<file path="src/rtl/gate_op_arbiter.sv">
// Round-robin arbiter sharing one bitwise AND/OR gate unit between NREQ requesters.
// Optional macro GATE_ARB_XOR_EN adds XOR/XNOR for opcodes 1x; otherwise they report res_err.
module gate_op_arbiter #(
  parameter int NREQ = 4,
  parameter int W    = 1,
  parameter int IDW  = 2
) (
  input  logic                clk,
  input  logic                rst_n,
  input  logic [NREQ-1:0]     req,
  input  logic [2*NREQ-1:0]   op_sel,
  input  logic [W*NREQ-1:0]   a_in,
  input  logic [W*NREQ-1:0]   b_in,
  output logic [NREQ-1:0]     gnt,
  output logic                busy,
  output logic                res_valid,
  input  logic                res_ready,
  output logic [W-1:0]        res_data,
  output logic [IDW-1:0]      res_id,
  output logic                res_err
);

  typedef enum logic [1:0] {IDLE, GRANT, EXEC, RESP} state_t;

  state_t              state, state_nxt;
  logic [IDW-1:0]      ptr, win, pick;
  logic                found, load_win;
  logic [2*NREQ-1:0]   req_dbl;
  logic [NREQ-1:0]     rot;
  logic [1:0]          op_w, op_p0;
  logic [W-1:0]        a_w, b_w, a_p0, b_p0;
  logic [W:0]          gate_res;

  function automatic logic [IDW-1:0] mod_add(input logic [IDW-1:0] x, input logic [IDW-1:0] y);
    logic [IDW:0] s;
    s = {1'b0, x} + {1'b0, y};
    if (s >= (IDW+1)'(NREQ)) s = s - (IDW+1)'(NREQ);
    return s[IDW-1:0];
  endfunction

  // Returns {err, data}.
  function automatic logic [W:0] gate_eval(input logic [1:0] op, input logic [W-1:0] a,
                                           input logic [W-1:0] b);
    logic [W:0] r;
    case (op)
      2'b00:   r = {1'b0, a & b};
      2'b01:   r = {1'b0, a | b};
`ifdef GATE_ARB_XOR_EN
      2'b10:   r = {1'b0, a ^ b};
      default: r = {1'b0, ~(a ^ b)};
`else
      default: r = {1'b1, {W{1'b0}}};
`endif
    endcase
    return r;
  endfunction

  // Rotate requests so bit 0 is the current priority holder, then take the first set bit.
  assign req_dbl = {req, req};
  assign rot     = req_dbl[ptr +: NREQ];

  always_comb begin
    pick  = ptr;
    found = 1'b0;
    for (int i = 0; i < NREQ; i++) begin
      if (!found && rot[i]) begin
        found = 1'b1;
        pick  = mod_add(ptr, IDW'(i));
      end
    end
  end

  always_comb begin
    op_w = '0;
    a_w  = '0;
    b_w  = '0;
    for (int i = 0; i < NREQ; i++) begin
      if (win == IDW'(i)) begin
        op_w = op_sel[2*i +: 2];
        a_w  = a_in[W*i +: W];
        b_w  = b_in[W*i +: W];
      end
    end
  end

  always_comb begin
    state_nxt = state;
    load_win  = 1'b0;
    case (state)
      IDLE: if (found) begin
        state_nxt = GRANT;
        load_win  = 1'b1;
      end
      GRANT: state_nxt = EXEC;
      EXEC:  state_nxt = RESP;
      RESP: if (res_ready) begin
        if (found) begin
          state_nxt = GRANT;
          load_win  = 1'b1;
        end else begin
          state_nxt = IDLE;
        end
      end
      default: state_nxt = IDLE;
    endcase
  end

  always_ff @(posedge clk or negedge rst_n) begin
    if (!rst_n) begin
      state <= IDLE;
      ptr   <= '0;
      win   <= '0;
      gnt   <= '0;
    end else begin
      state <= state_nxt;
      gnt   <= load_win ? (NREQ'(1) << pick) : '0;
      if (load_win) begin
        win <= pick;
        ptr <= mod_add(pick, IDW'(1));
      end
    end
  end

  // Stage p0: operands of the granted requester captured at the end of GRANT.
  always_ff @(posedge clk) begin
    if (state == GRANT) begin
      op_p0 <= op_w;
      a_p0  <= a_w;
      b_p0  <= b_w;
    end
  end

  assign gate_res = gate_eval(op_p0, a_p0, b_p0);

  // Result stage: written in EXEC, held through RESP.
  always_ff @(posedge clk or negedge rst_n) begin
    if (!rst_n) begin
      res_data <= '0;
      res_err  <= 1'b0;
      res_id   <= '0;
    end else if (state == EXEC) begin
      res_data <= gate_res[W-1:0];
      res_err  <= gate_res[W];
      res_id   <= win;
    end
  end

  assign busy      = (state != IDLE);
  assign res_valid = (state == RESP);

endmodule

</file>
<file path="config.mk">
export PLATFORM = asap7
export DESIGN_NAME = gate_op_arbiter
export DESIGN_NICKNAME = d
export VERILOG_FILES = /design/src/rtl/gate_op_arbiter.sv
export SDC_FILE = /design/constraint.sdc
export NUM_CORES = 1
export LEC_CHECK = 0
export BUFFER_PORTS_ARGS = -buffer_cell BUFx4_ASAP7_75t_R
export CORE_UTILIZATION = 52
export CORNER = WC
export CTS_CLUSTER_SIZE = 8
export DETAILED_ROUTE_END_ITERATION = 7
export PLACE_DENSITY = 0.91
export REMOVE_ABC_BUFFERS = 1
export SYNTH_ARGS = -nofsm -noshare
export SYNTH_HDL_FRONTEND = slang
export SYNTH_SLANG_ARGS = --single-unit
</file>
<file path="constraint.sdc">
# times in ps, capacitances in fF
create_clock -name clk -period 411 [get_ports clk]
set_clock_uncertainty 5 [all_clocks]
set_input_delay 82.2 -clock clk [delete_from_list [all_inputs] [get_ports clk]]
set_output_delay 82.2 -clock clk [all_outputs]
set_load 5 [all_outputs]
</file>
# == Word level (Yosys, flattened, before mapping) ==
# Index checks and enable logic that the tools add are counted.
# totals
ff_bits,18
in_bits,23
out_inout_bits,10
wordCells,82
# classes
n_addsub,9
order_cmp,5
n_eq_ne,9
shift,2
n_mux,34
bitwise_logic,2
n_reduce_logical,11
# ops
cell,count
2-to-1 mux 2 bit,15
2-to-1 mux 1 bit,15
>= comparator 3 bit (second input constant),4
subtractor 2 x 1 -> 2 bit (second input constant),5
== test 2 bit (second input constant),4
case mux 2 bit (4 select lines),1
indexed part select 8 x 3 -> 4 bit,1
adder 2 x 1 -> 3 bit (second input constant),2
adder 2 x 2 -> 3 bit (second input constant),2
== test 2 x 1 -> 1 bit (second input constant),3
zero test 2 bit,3
2-to-1 mux 4 bit,1
case mux 2 bit (2 select lines),1
<< shifter 1 x 2 -> 4 bit (first input constant),1
>= comparator 2 x 3 -> 1 bit (second input constant),1
logical AND 1 bit,3
zero test 1 bit,3
!= test 2 x 1 -> 1 bit (second input constant),1
!= test 2 bit (second input constant),1
case mux 1 bit (2 select lines),1
AND reduction 2 bit,1
nonzero test 2 bit,1
bitwise AND 1 bit,1
bitwise OR 1 bit,1

# == Longest topological paths before layout ==
# Gate-level depths: netlist of the first run.
# depth
word_depth,15
depth_mapped,5
depth_no_buf,5

# == Worst setup path after synthesis of the first run ==
# OpenSTA, ideal clock, no wires.
# synth_timing
path_kind,reg2reg
startpoint,register ptr[0]
endpoint,register ptr[1]
setup_time_ps,33.9
t_arrival_ps,312.0
required_time_ps,372.1
slack_ps,60.1
stages_incl_launch_ff,6
path_buffers,0
synth_period_minus_slack_ps,350.9
path_cell_list,DFFASRHQNx1 > OR3x1 > AND3x1 > AOI21x1 > XOR2x1 > AO21x2
# synth_via
elab_chain_cells,14
elab_cells_between_ends,37
cone_classes,add/sub: 9; order compare: 5; shift: 1; mux: 16; reduce/logical: 6
# synth_lines
item,line_no,text
"start, declared",26,"logic [IDW-1:0] ptr, win, pick;"
"start signal, assigned",119,"ptr <= mod_add(pick, IDW'(1));"
indexed part select 8 x 3 -> 4 bit,60,assign rot = req_dbl[ptr +: NREQ];
2-to-1 mux 1 bit,66,if (!found && rot[i]) begin
zero test 1 bit,66,
logical AND 1 bit,66,
2-to-1 mux 1 bit,66,
zero test 1 bit,66,
logical AND 1 bit,66,
2-to-1 mux 1 bit,66,
zero test 1 bit,66,
logical AND 1 bit,66,
2-to-1 mux 2 bit / 2-to-1 mux 1 bit (equally long branches),66,
adder 2 x 1 -> 3 bit / 2-to-1 mux 1 bit (equally long branches),"36, 90, 97",
">= comparator 3 bit, or another cell as far along",37,if (s >= (IDW+1)'(NREQ)) s = s - (IDW+1)'(NREQ);
2-to-1 mux 2 bit / case mux 1 bit (2 select lines) (equally long branches),"37, 89",
# Parallel ways exist; a longest one is shown, timed or not.
# A chain may end at the register's enable or synchronous reset.

# == Worst setup path in the final report of the first run ==
# layout_timing
startpoint,register state[1]
endpoint,output busy
# layout_via
elab_chain_cells,1
# layout_lines
item,line_no,text
"start, declared",25,"state_t state, state_nxt;"
"start signal, assigned",115,state <= state_nxt;
nonzero test 2 bit,148,assign busy = (state != IDLE);
"end, declared",15,"output logic busy,"
# No other way between the ends.

==> summary.md, run 1 <==
| Metric | Value |
|---|---|
| Run status | `finished, final reports clean` |
| Routed Antenna Nets | `0` |
| Placed Area | `19.3 um^2` |
| Starting Density | `54.1%` |
| Number of port buffers | `32` |
| Library cells used by synthesis | `26` |
| Worst slew pin tran | `92.9 ps` |
| Final WL | `268 um` |
| Fin. max-slew vios | `0` |
| Drt wl/cell | `1.40 um` |
| Placed cells | `188` |
| Drt first pass iters | `2` |
| Clk sinks | `18` |
| Setup Buffers After CTS | `0` |
| Hold Fails Final Rpt | `0` |
| Fillers | `152` |
| Post-synthesis register bit count | `18` |
| Multi-input gate area | `6.94 um^2` |
| Largest net degree at the start of global routing | `15` |
| Rel. slew slack | `71.0%` |
| Min-delay worst type | `input pin to async pin` |
| First-iteration detailed-routing DRC count | `23` |
| Minimum clock period after layout | `400 ps` |
| Mapped Area | `14.4 um^2` |
| Pwr dens | `12300 mW/mm^2` |
| Average size of a mapped cell | `0.137 um^2` |
| Clock Latency Late Sink | `67 ps` |
| Die width | `7.26 um` |
| Area delta synth->final | `36.7%` |
| Die area | `52.7 um^2` |
| H-tree depth | `1` |
| Ratio of cells with drive above 1 in the final layout | `44.2%` |
| Die Y | `7.26 um` |
| CTS tree | `built` |
| Residual DRC | `0` |
| First-pass GRT wire length | `455 um` |
| Vias per cell | `5.82` |
| Maxcap violations | `0` |
| GRT Residual Overflow | `0` |
| GRT Resource Usage Total | `6.94%` |
| Post-Synthesis Cells | `105` |
| Unrepaired setup endpoints after global routing | `false` |
| Worst r2r src | `state[1]` |
| FF+latch area | `6.47 um^2` |
| Antenna diodes | `0` |
| Crit path max fanout | `6` |
| Layout Cells excl Fill | `192` |
| Num rows | `19` |
| CTS clk-pin slew, worst paths | `48 ps` |
| Setup violations, final | `0` |
| Vias in the first global route | `1072` |
| Core footprint | `26.6 um^2` |
| DP HPWL | `232 um` |
| Max Fclk | `2.50 GHz` |
| Yosys warns | `1` |
| Via Count | `1117` |
| Worst EP required | `324 ps` |
| IO Pins | `33` |
| Final worst-path cycle share | `97.3%` |
| Final GP Congestion | `0.488` |
| Leak | `0.203 uW` |
| Worst vdd ir | `6.55 mV` |
| Setup TNS | `0 ps` |
| CP Launch Type | `flip-flop` |
| Total CTS buffers | `3` |
| Cts hold-fix bufs | `0` |
| Bufs on Longest Clock Path | `2` |
| Worst setup EP type | `output pin` |
| Kind of critical path | `flip-flop to output pin` |
| Post-cts sizing count | `0` |
| Finished Cell Area | `19.7 um^2` |
| Final net count | `178` |
| Crit path from | `state[1]` |
| Root Buffer | `BUFx2` |
| Critical Path AT | `313 ps` |
| Sequential-to-total area share from yosys stat | `45.0%` |
[per-stage QoR]
step           hold WS [ps]  worst slack (ps)  total power [uW]  util (%)
6_report               5.57              11.2               242      73.9
3_3_place_gp           77.7              54.0               219      72.6
3_5_place_dp           80.6              45.9               222      72.6
5_1_grt                1.34             0.432               250      73.9
4_1_cts                5.99              10.4               243      73.9
2_1_floorplan          49.0              60.1               191         -
[layout make-up]
| class | instances | area share (%) |
|---|---|---|
| tie | 14 | 3.12 |
| clock buffer | 4 | 1.71 |
| tap | 38 | 5.64 |
| multi-input combinational | 65 | 35.3 |
| inverter | 21 | 4.67 |
| sequential | 18 | 32.9 |
| timing repair buffer | 32 | 16.6 |
[per-layer routing]
metal	track usage, %	vias up	wire [um]
M2	14.0	592	96
M5	3.07	0	14
M4	2.27	24	23
M6	0	0	0
M1	-	432	-
M3	14.5	69	133
M7	0	-	0
[power breakdown]
group / switching [uW] / total (uW) / internal, uW
logic: 66.5 / 137 / 70.3
registers: 15.9 / 83.0 / 67.1
clock network: 12.2 / 21.6 / 9.31
[synth_stat cells, drive strengths merged]
library cell	instances	share of area (%)
INV	21	6.4
DFFASRHQN	14	37
AND2	13	8.3
AO21	13	8.2
NOR2	7	4.7
OR3	6	3.7
AOI21	4	3.2
DFFHQN	4	8.1
NAND2	4	2.8
OA21	4	2.8
OA222	3	3.7
AND3	2	1.3
AO221	2	2.2
AO222	1	1.2
AO31	1	1.6
MAJ	1	0.91
OAI22	1	1.0
OR2	1	0.61
OR4	1	0.71
TIEHI	1	0.30
XOR2	1	1.2
[worst max-delay path, cell delays in order, from the launching register on]
cell and delay, ps:
DFFASRHQNx1 133, AND2x2 54, INVx1 14, BUFx4 42
[sequential cells by signal, indices dropped and copies added, names as in the netlist, 2 cells and up]
name and count:
op_p0 2, state 2, ptr 2, res_id 2, gnt 4, win 2
[path summary, 6_finish.rpt]
path,end,slack (ps),cells after the start
worst max-delay path,busy,11,3
worst min-delay path,res_err,6,1
worst max register to register,ptr[1],42,5
worst min register to register,res_data,80,1
max in group asynchronous,ptr[0],369,1
min in group clk,state[0],54,3
[cells by family after synthesis]
kind of cell             after synthesis  synth area share, %
flip-flops                            18                 45.0
AND/OR/NAND/NOR                       34                 22.1
buffers and inverters                 21                 6.39
AO/OA/AOI/OAI                         29                 24.0
adder cells (fa/ha/maj)                1                0.913
other                                  1                0.304
XOR/XNOR                               1                 1.22
[cell usage in the layout (no fill, tap or decap)]
cell type | Yosys | layout
AND2x2 | 12 | 12
AND2x4 | 1 | 1
AND3x1 | 1 | 1
AND3x2 | 1 | 1
AO21x1 | 10 | 10
AO21x2 | 3 | 3
AO221x2 | 2 | 2
AO222x2 | 1 | 1
AO31x2 | 1 | 1
AOI21x1 | 4 | 4
BUFx2 | 0 | 3
BUFx4 | 0 | 32
BUFx4f | 0 | 1
DFFASRHQNx1 | 14 | 14
DFFHQNx1 | 4 | 4
INVx1 | 21 | 21
MAJx2 | 1 | 1
NAND2x1 | 3 | 3
NAND2x2 | 1 | 1
NOR2x1 | 6 | 6
NOR2x2 | 1 | 1
OA21x2 | 4 | 4
OA222x2 | 3 | 3
OAI22x1 | 1 | 1
OR2x2 | 1 | 1
OR3x1 | 6 | 6
OR4x1 | 1 | 1
TIEHIx1 | 1 | 14
XOR2x1 | 1 | 1
Note: power is estimated with default switching activity, not from simulation.
==> run 2, diff against run 1 <==
--- a/config.mk
+++ b/config.mk
@@ -6,6 +6,7 @@
 export NUM_CORES = 1
 export LEC_CHECK = 0
 export BUFFER_PORTS_ARGS = -buffer_cell BUFx4_ASAP7_75t_R
+export CORE_ASPECT_RATIO = 0.6
 export CORE_UTILIZATION = 52
 export CORNER = WC
 export CTS_CLUSTER_SIZE = 8
==> constraint.sdc (replaced) <==
# times in ps, capacitances in fF
create_clock -name clk -period 440 [get_ports clk]
set_clock_uncertainty 5 [all_clocks]
set_input_delay 88 -clock clk [delete_from_list [all_inputs] [get_ports clk]]
set_output_delay 88 -clock clk [all_outputs]
set_load 5 [all_outputs]
==> summary.md, run 2 (synthesized netlist as in run 1, its figures left out) <==
| Metric | Value |
|---|---|
| Worst flop-to-flop path endpoint | `ptr[1]` |
| Worst setup EP type | `output pin` |
| Antenna diodes | `0` |
| CTS tree | `built` |
| DP HPWL | `261 um` |
| Core footprint | `25.5 um^2` |
| Rel. slew slack | `71.0%` |
| Final net count | `178` |
| Most frequent cells in the layout | `32 x BUFx4, 21 x INVx1, 14 x DFFASRHQNx1, 14 x TIEHIx1, 12 x AND2x2` |
| Worst vdd ir | `2.11 mV` |
| GRT Residual Overflow | `0` |
| Clock Latency Late Sink | `68 ps` |
| Number of port buffers | `32` |
| Num rows | `14` |
| Post-cts sizing count | `0` |
| Placed cells | `178` |
| First-iteration detailed-routing DRC count | `31` |
| Worst EP required | `347 ps` |
| GRT Resource Usage Total | `8.01%` |
| Starting Density | `56.3%` |
| Hold Fails Final Rpt | `0` |
| Crit path max fanout | `6` |
| Final worst-path cycle share | `91.8%` |
| Final WL | `309 um` |
| Fin. max-slew vios | `0` |
| CTS clk-pin slew, worst paths | `48 ps` |
| Setup Buffers After CTS | `0` |
| Layout Cells excl Fill | `182` |
| Max Fclk | `2.48 GHz` |
| Final GP Congestion | `0.495` |
| Commonest non-fill, non-tap cell in the layout | `BUFx4` |
| Leak | `0.204 uW` |
| Drt wl/cell | `1.70 um` |
| Routed Antenna Nets | `0` |
| CP Launch Type | `flip-flop` |
| Pwr dens | `11900 mW/mm^2` |
| Bufs on Longest Clock Path | `2` |
| R2R depth | `5` |
| Unrepaired setup endpoints after global routing | `false` |
| Vias in the first global route | `1170` |
| Setup violations, final | `0` |
| Die width | `8.79 um` |
| Min-delay worst type | `input pin to async pin` |
| Via Count | `1113` |
| Biggest register | `gnt` |
| Die area | `53.4 um^2` |
| Run status | `finished, final reports clean` |
| Die Y | `6.07 um` |
| Ratio of cells with drive above 1 in the final layout | `44.2%` |
| Kind of critical path | `flip-flop to output pin` |
| H-tree depth | `1` |
| IO Pins | `33` |
| Minimum clock period after layout | `404 ps` |
| First-pass GRT wire length | `520 um` |
| Root Buffer | `BUFx2` |
| Max FFs per register | `4` |
| Vias per cell | `6.12` |
| Worst slew pin tran | `92.9 ps` |
| Reg-to-reg slack, setup | `53 ps` |
| Largest net degree at the start of global routing | `15` |
| Area delta synth->final | `35.1%` |
| Clk sinks | `18` |
| Maxcap violations | `0` |
| Cts hold-fix bufs | `0` |
| Critical Path AT | `311 ps` |
| Setup TNS | `0 ps` |
| Drt first pass iters | `4` |
| Residual DRC | `0` |
| Worst r2r src | `ptr[0]` |
| Total CTS buffers | `3` |
| Crit path from | `state[1]` |
run 2: per-stage QoR:
stage               hold slack, ps  cell area [um^2]  worst slack [ps]  power (uW)  utilization [%]
floorplan                     54.8              14.9              89.1         179                -
global placement              78.0              19.0              78.9         205             74.6
detailed placement            81.0              19.0              65.4         209             74.6
CTS                           10.0              19.4              35.4         232             76.1
global route                  4.07              19.4              23.9         240             76.1
finish                        10.6              19.4              36.3         232             76.1
run 2: final cells by class:
type | instances | area, um^2
flip-flops and latches | 18 | 6.47
fillers | 137 | 6.09
repair buffers | 32 | 3.27
tie cells | 14 | 0.612
multi-input cells | 65 | 6.94
clock buffers | 4 | 0.394
inverters | 21 | 0.919
well taps | 28 | 0.816
run 2: worst max path at each step:
stage	endpoint	slack (ps)	depth (start not counted)
6_report	busy	36	3
5_1_grt	busy	24	3
4_1_cts	busy	35	3
3_5_place_dp	ptr[1]	65	6
3_3_place_gp	ptr[1]	79	6
2_1_floorplan	ptr[1]	89	5
run 2: critical path, stage by stage (launching register included):
cell	delay [ps]
DFFASRHQNx1	133
AND2x2	55
INVx1	13
BUFx4	41
run 2: where the power goes:
group,total [uW],internal (uW),switching (uW)
Clock,23.1,11.4,11.6
Sequential,78.5,62.7,15.8
Combinational,130,65.8,64.5
Total,232,140,92.0
run 2: metal layers:
layer / wire length, um / GRT usage (%) / share of wire, % / up-vias
M7: 0 / 0 / 0 / -
M6: 0 / 0 / 0 / 0
M5: 17 / 3.92 / 5.5 / 0
M4: 34 / 3.75 / 11 / 20
M3: 155 / 17.3 / 50 / 80
M2: 101 / 14.3 / 33 / 581
M1: - / - / - / 432
==> run 3, diff against run 2 <==
--- a/config.mk
+++ b/config.mk
@@ -5,13 +5,14 @@
 export SDC_FILE = /design/constraint.sdc
 export NUM_CORES = 1
 export LEC_CHECK = 0
+export ABC_AREA = 1
 export BUFFER_PORTS_ARGS = -buffer_cell BUFx4_ASAP7_75t_R
 export CORE_ASPECT_RATIO = 0.6
-export CORE_UTILIZATION = 52
+export CORE_UTILIZATION = 55
 export CORNER = WC
 export CTS_CLUSTER_SIZE = 8
 export DETAILED_ROUTE_END_ITERATION = 7
-export PLACE_DENSITY = 0.91
+export PLACE_DENSITY = 0.92
 export REMOVE_ABC_BUFFERS = 1
 export SYNTH_ARGS = -nofsm -noshare
 export SYNTH_HDL_FRONTEND = slang
==> summary.md, run 3 <==
| Metric | Value |
|---|---|
| Run status | `finished, violations left` |
| Failing checks | `negative setup slack` |
| Largest family of logic cells by synthesized area | `simple AND/OR/NAND/NOR gates` |
| Drt first pass iters | `2` |
| Share of the synthesized area in the top cell type | `26.7%` |
| Post-layout util | `80.6%` |
| Fillers | `148` |
| Comb pwr share | `74.9%` |
| Die Y | `6.65 um` |
| Slowest stage cell, crit path | `DFFASRHQNx1` |
| Critical Path AT | `527 ps` |
| Core footprint | `33.4 um^2` |
| Ys async rst share | `77.8%` |
| Bufs and invs on worst path | `4` |
| Root Buffer | `BUFx2` |
| Final GP Congestion | `0.493` |
| Setup ws final | `-41.7 ps` |
| Via Count | `1694` |
| Fin. max-slew vios | `0` |
| Worst EP required | `485 ps` |
| Num rows | `16` |
| Final net count | `253` |
| Ratio of cells with drive above 1 in the final layout | `42.4%` |
| Library cells used by synthesis | `29` |
| Largest net degree at the start of global routing | `15` |
| Most frequent cells in the layout | `32 x BUFx4, 21 x INVx1, 21 x NOR2x1` |
| Crit path max fanout | `6` |
| Die width | `9.75 um` |
| Mapped Area | `19.8 um^2` |
| First-pass GRT wire length | `746 um` |
| Clk pwr share | `5.4%` |
| Max FFs per register | `4` |
| Biggest register | `gnt` |
| Setup TNS | `-265 ps` |
| Number of port buffers | `32` |
| Bufs on Longest Clock Path | `2` |
| Synth cell count leaders | `22 x INVx1, 21 x NOR2x1, 17 x AO21x1` |
| IO Pins | `33` |
| Vias per cell | `6.49` |
| Largest area contributor in the netlist | `DFFASRHQNx1` |
| Clk sinks | `18` |
| Primary FF master, synth | `DFFASRHQNx1` |
| Sequence of cells on the critical path | `BUFx6f -> INVx6 -> NAND2x1 -> AOI21x1 -> NOR2x1 -> NAND2x1 -> BUFx3 -> AOI22x1 -> OAI21x1 -> NAND2x2 -> INVx2 -> NAND2x2 -> NAND2x2` |
| Maxcap violations | `0` |
| Antenna diodes | `0` |
| Worst vdd ir | `3.68 mV` |
| Post-Synthesis Cells | `161` |
| DP HPWL | `361 um` |
| Clock Latency Late Sink | `69 ps` |
| Final worst-path cycle share | `109%` |
| Area share of fa/ha/maj cells after synthesis | `0.661%` |
| FF+latch area | `6.47 um^2` |
| Minimum clock period after layout | `482 ps` |
| Final WL | `489 um` |
| GRT Residual Overflow | `0` |
| Min Hold Slack | `10.7 ps` |
| Multi-input gate area | `11.8 um^2` |
| Xor/xnor cell area share of the yosys netlist | `0.808%` |
| Drt wl/cell | `1.87 um` |
| Pwr dens | `14400 mW/mm^2` |
| CP Launch Type | `flip-flop` |
| Layout Cells excl Fill | `261` |
| H-tree depth | `1` |
| Vias in the first global route | `1585` |
| Sequential share of power | `19.7%` |
| Leak | `0.292 uW` |
| Yosys warns | `1` |
| GRT Resource Usage Total | `9.24%` |
| Commonest non-fill, non-tap cell in the layout | `BUFx4` |
| CP top delay family | `simple AND/OR/NAND/NOR gates` |
| Residual DRC | `0` |
| CTS tree | `built` |
| Switching share of power | `47.3%` |
| Int Power | `203 uW` |
| Starting Density | `59.5%` |
| Placed cells | `254` |
| Rel. slew slack | `58.9%` |
| Worst setup EP type | `flip-flop` |
| Top-count cell post-synth | `INVx1` |
| Cts hold-fix bufs | `0` |
| Worst path max stage delay | `111 ps` |
| Max Fclk | `2.08 GHz` |
| Kind of critical path | `flip-flop to flip-flop` |
| Setup violations, final | `8` |
| Unrepaired setup endpoints after global routing | `true` |
| Hold Fails Final Rpt | `0` |
| P_sw | `183 uW` |
| Post-synthesis register bit count | `18` |
| CTS clk-pin slew, worst paths | `52 ps` |
| Compound-cell area share of the yosys netlist | `22.6%` |
| Routed Antenna Nets | `0` |
| Average size of a mapped cell | `0.123 um^2` |
| Die area | `64.9 um^2` |
| Top post-synthesis cells by area | `DFFASRHQNx1 27%, NOR2x1 9.3%, AO21x1 7.5%, NAND2x1 7.1%, DFFHQNx1 5.9%` |
| Most used cell, CP | `NAND2x2` |
| Min-delay worst type | `input pin to async pin` |
| Area delta synth->final | `35.6%` |
| First-iteration detailed-routing DRC count | `69` |
| Worst slew pin tran | `131 ps` |
| Sequential-to-total area share from yosys stat | `32.6%` |
| Simple-gate share of the synthesized area | `33.7%` |
| Total CTS buffers | `3` |
## run 3: worst reg2reg max path: stages (launching register included)
cell         delay [ps]
DFFASRHQNx1         111
BUFx6f               45
INVx6                21
NAND2x1              23
AOI21x1              22
NOR2x1               25
NAND2x1              34
BUFx3                36
AOI22x1              20
OAI21x1              32
NAND2x2              26
INVx2                23
NAND2x2              20
NAND2x2              19
## run 3: area by class of cell
class	count	area share [%]
inverters	26	4.77
flip-flops and latches	18	24.1
repair buffers	55	20.2
clock buffers	4	1.25
tie cells	14	2.28
well taps	32	3.47
multi-input cells	112	44.0
## run 3: worst paths after layout
kind,slack [ps],startpoint,to,cells past startpoint
max,-42,ptr[0],ptr[1],13
min,11,rst_n,win[1],1
max reg2reg,-42,ptr[0],ptr[1],13
min reg2reg,77,res_data,res_data,1
max in group asynchronous,394,rst_n,res_id[1],1
min in group clk,77,res_data,res_data,1
## run 3: power groups by stage
stage / Combinational, uW / Sequential [uW] / Clock, uW
finish: 289 / 76.0 / 21.0
global route: 299 / 77.0 / 22.2
detailed placement: 270 / 76.4 / 0
CTS: 280 / 75.3 / 20.6
global placement: 262 / 75.7 / 0
floorplan: 190 / 85.0 / 0
## run 3: kinds of logic after synthesis
| group | count (synthesis) |
|---|---|
| and+or+nand+nor | 67 |
| AOI/OAI and AO/OA | 43 |
| buffers and inverters | 30 |
| DFF | 18 |
| xor gates and xnor gates | 1 |
| adders and majority gates | 1 |
| other | 1 |
## run 3: per-stage QoR
step / power, uW / setup slack [ps] / area (um^2)
3_3_place_gp: 338 / -27.5 / 25.9
6_report: 386 / -41.7 / 26.9
5_1_grt: 398 / -57.8 / 26.9
4_1_cts: 376 / -35.2 / 26.7
3_5_place_dp: 346 / -38.4 / 25.9
2_1_floorplan: 275 / -124 / 19.8
## run 3: per-layer routing
| layer | global-route usage (%) | wire (um) | up-vias |
|---|---|---|---|
| M1 | - | - | 631 |
| M2 | 19.2 | 153 | 862 |
| M3 | 19.6 | 233 | 163 |
| M4 | 3.60 | 69 | 36 |
| M5 | 2.52 | 31 | 2 |
| M6 | 0 | 0 | 0 |
| M7 | 0 | 0 | - |
## run 3: what timing repair did
action,4_1_cts,5_1_grt
pin swaps,1,5
cloned,1,0
gates resized for setup,8,5
setup buffers,1,1
endpoints found under the setup margin,8,8
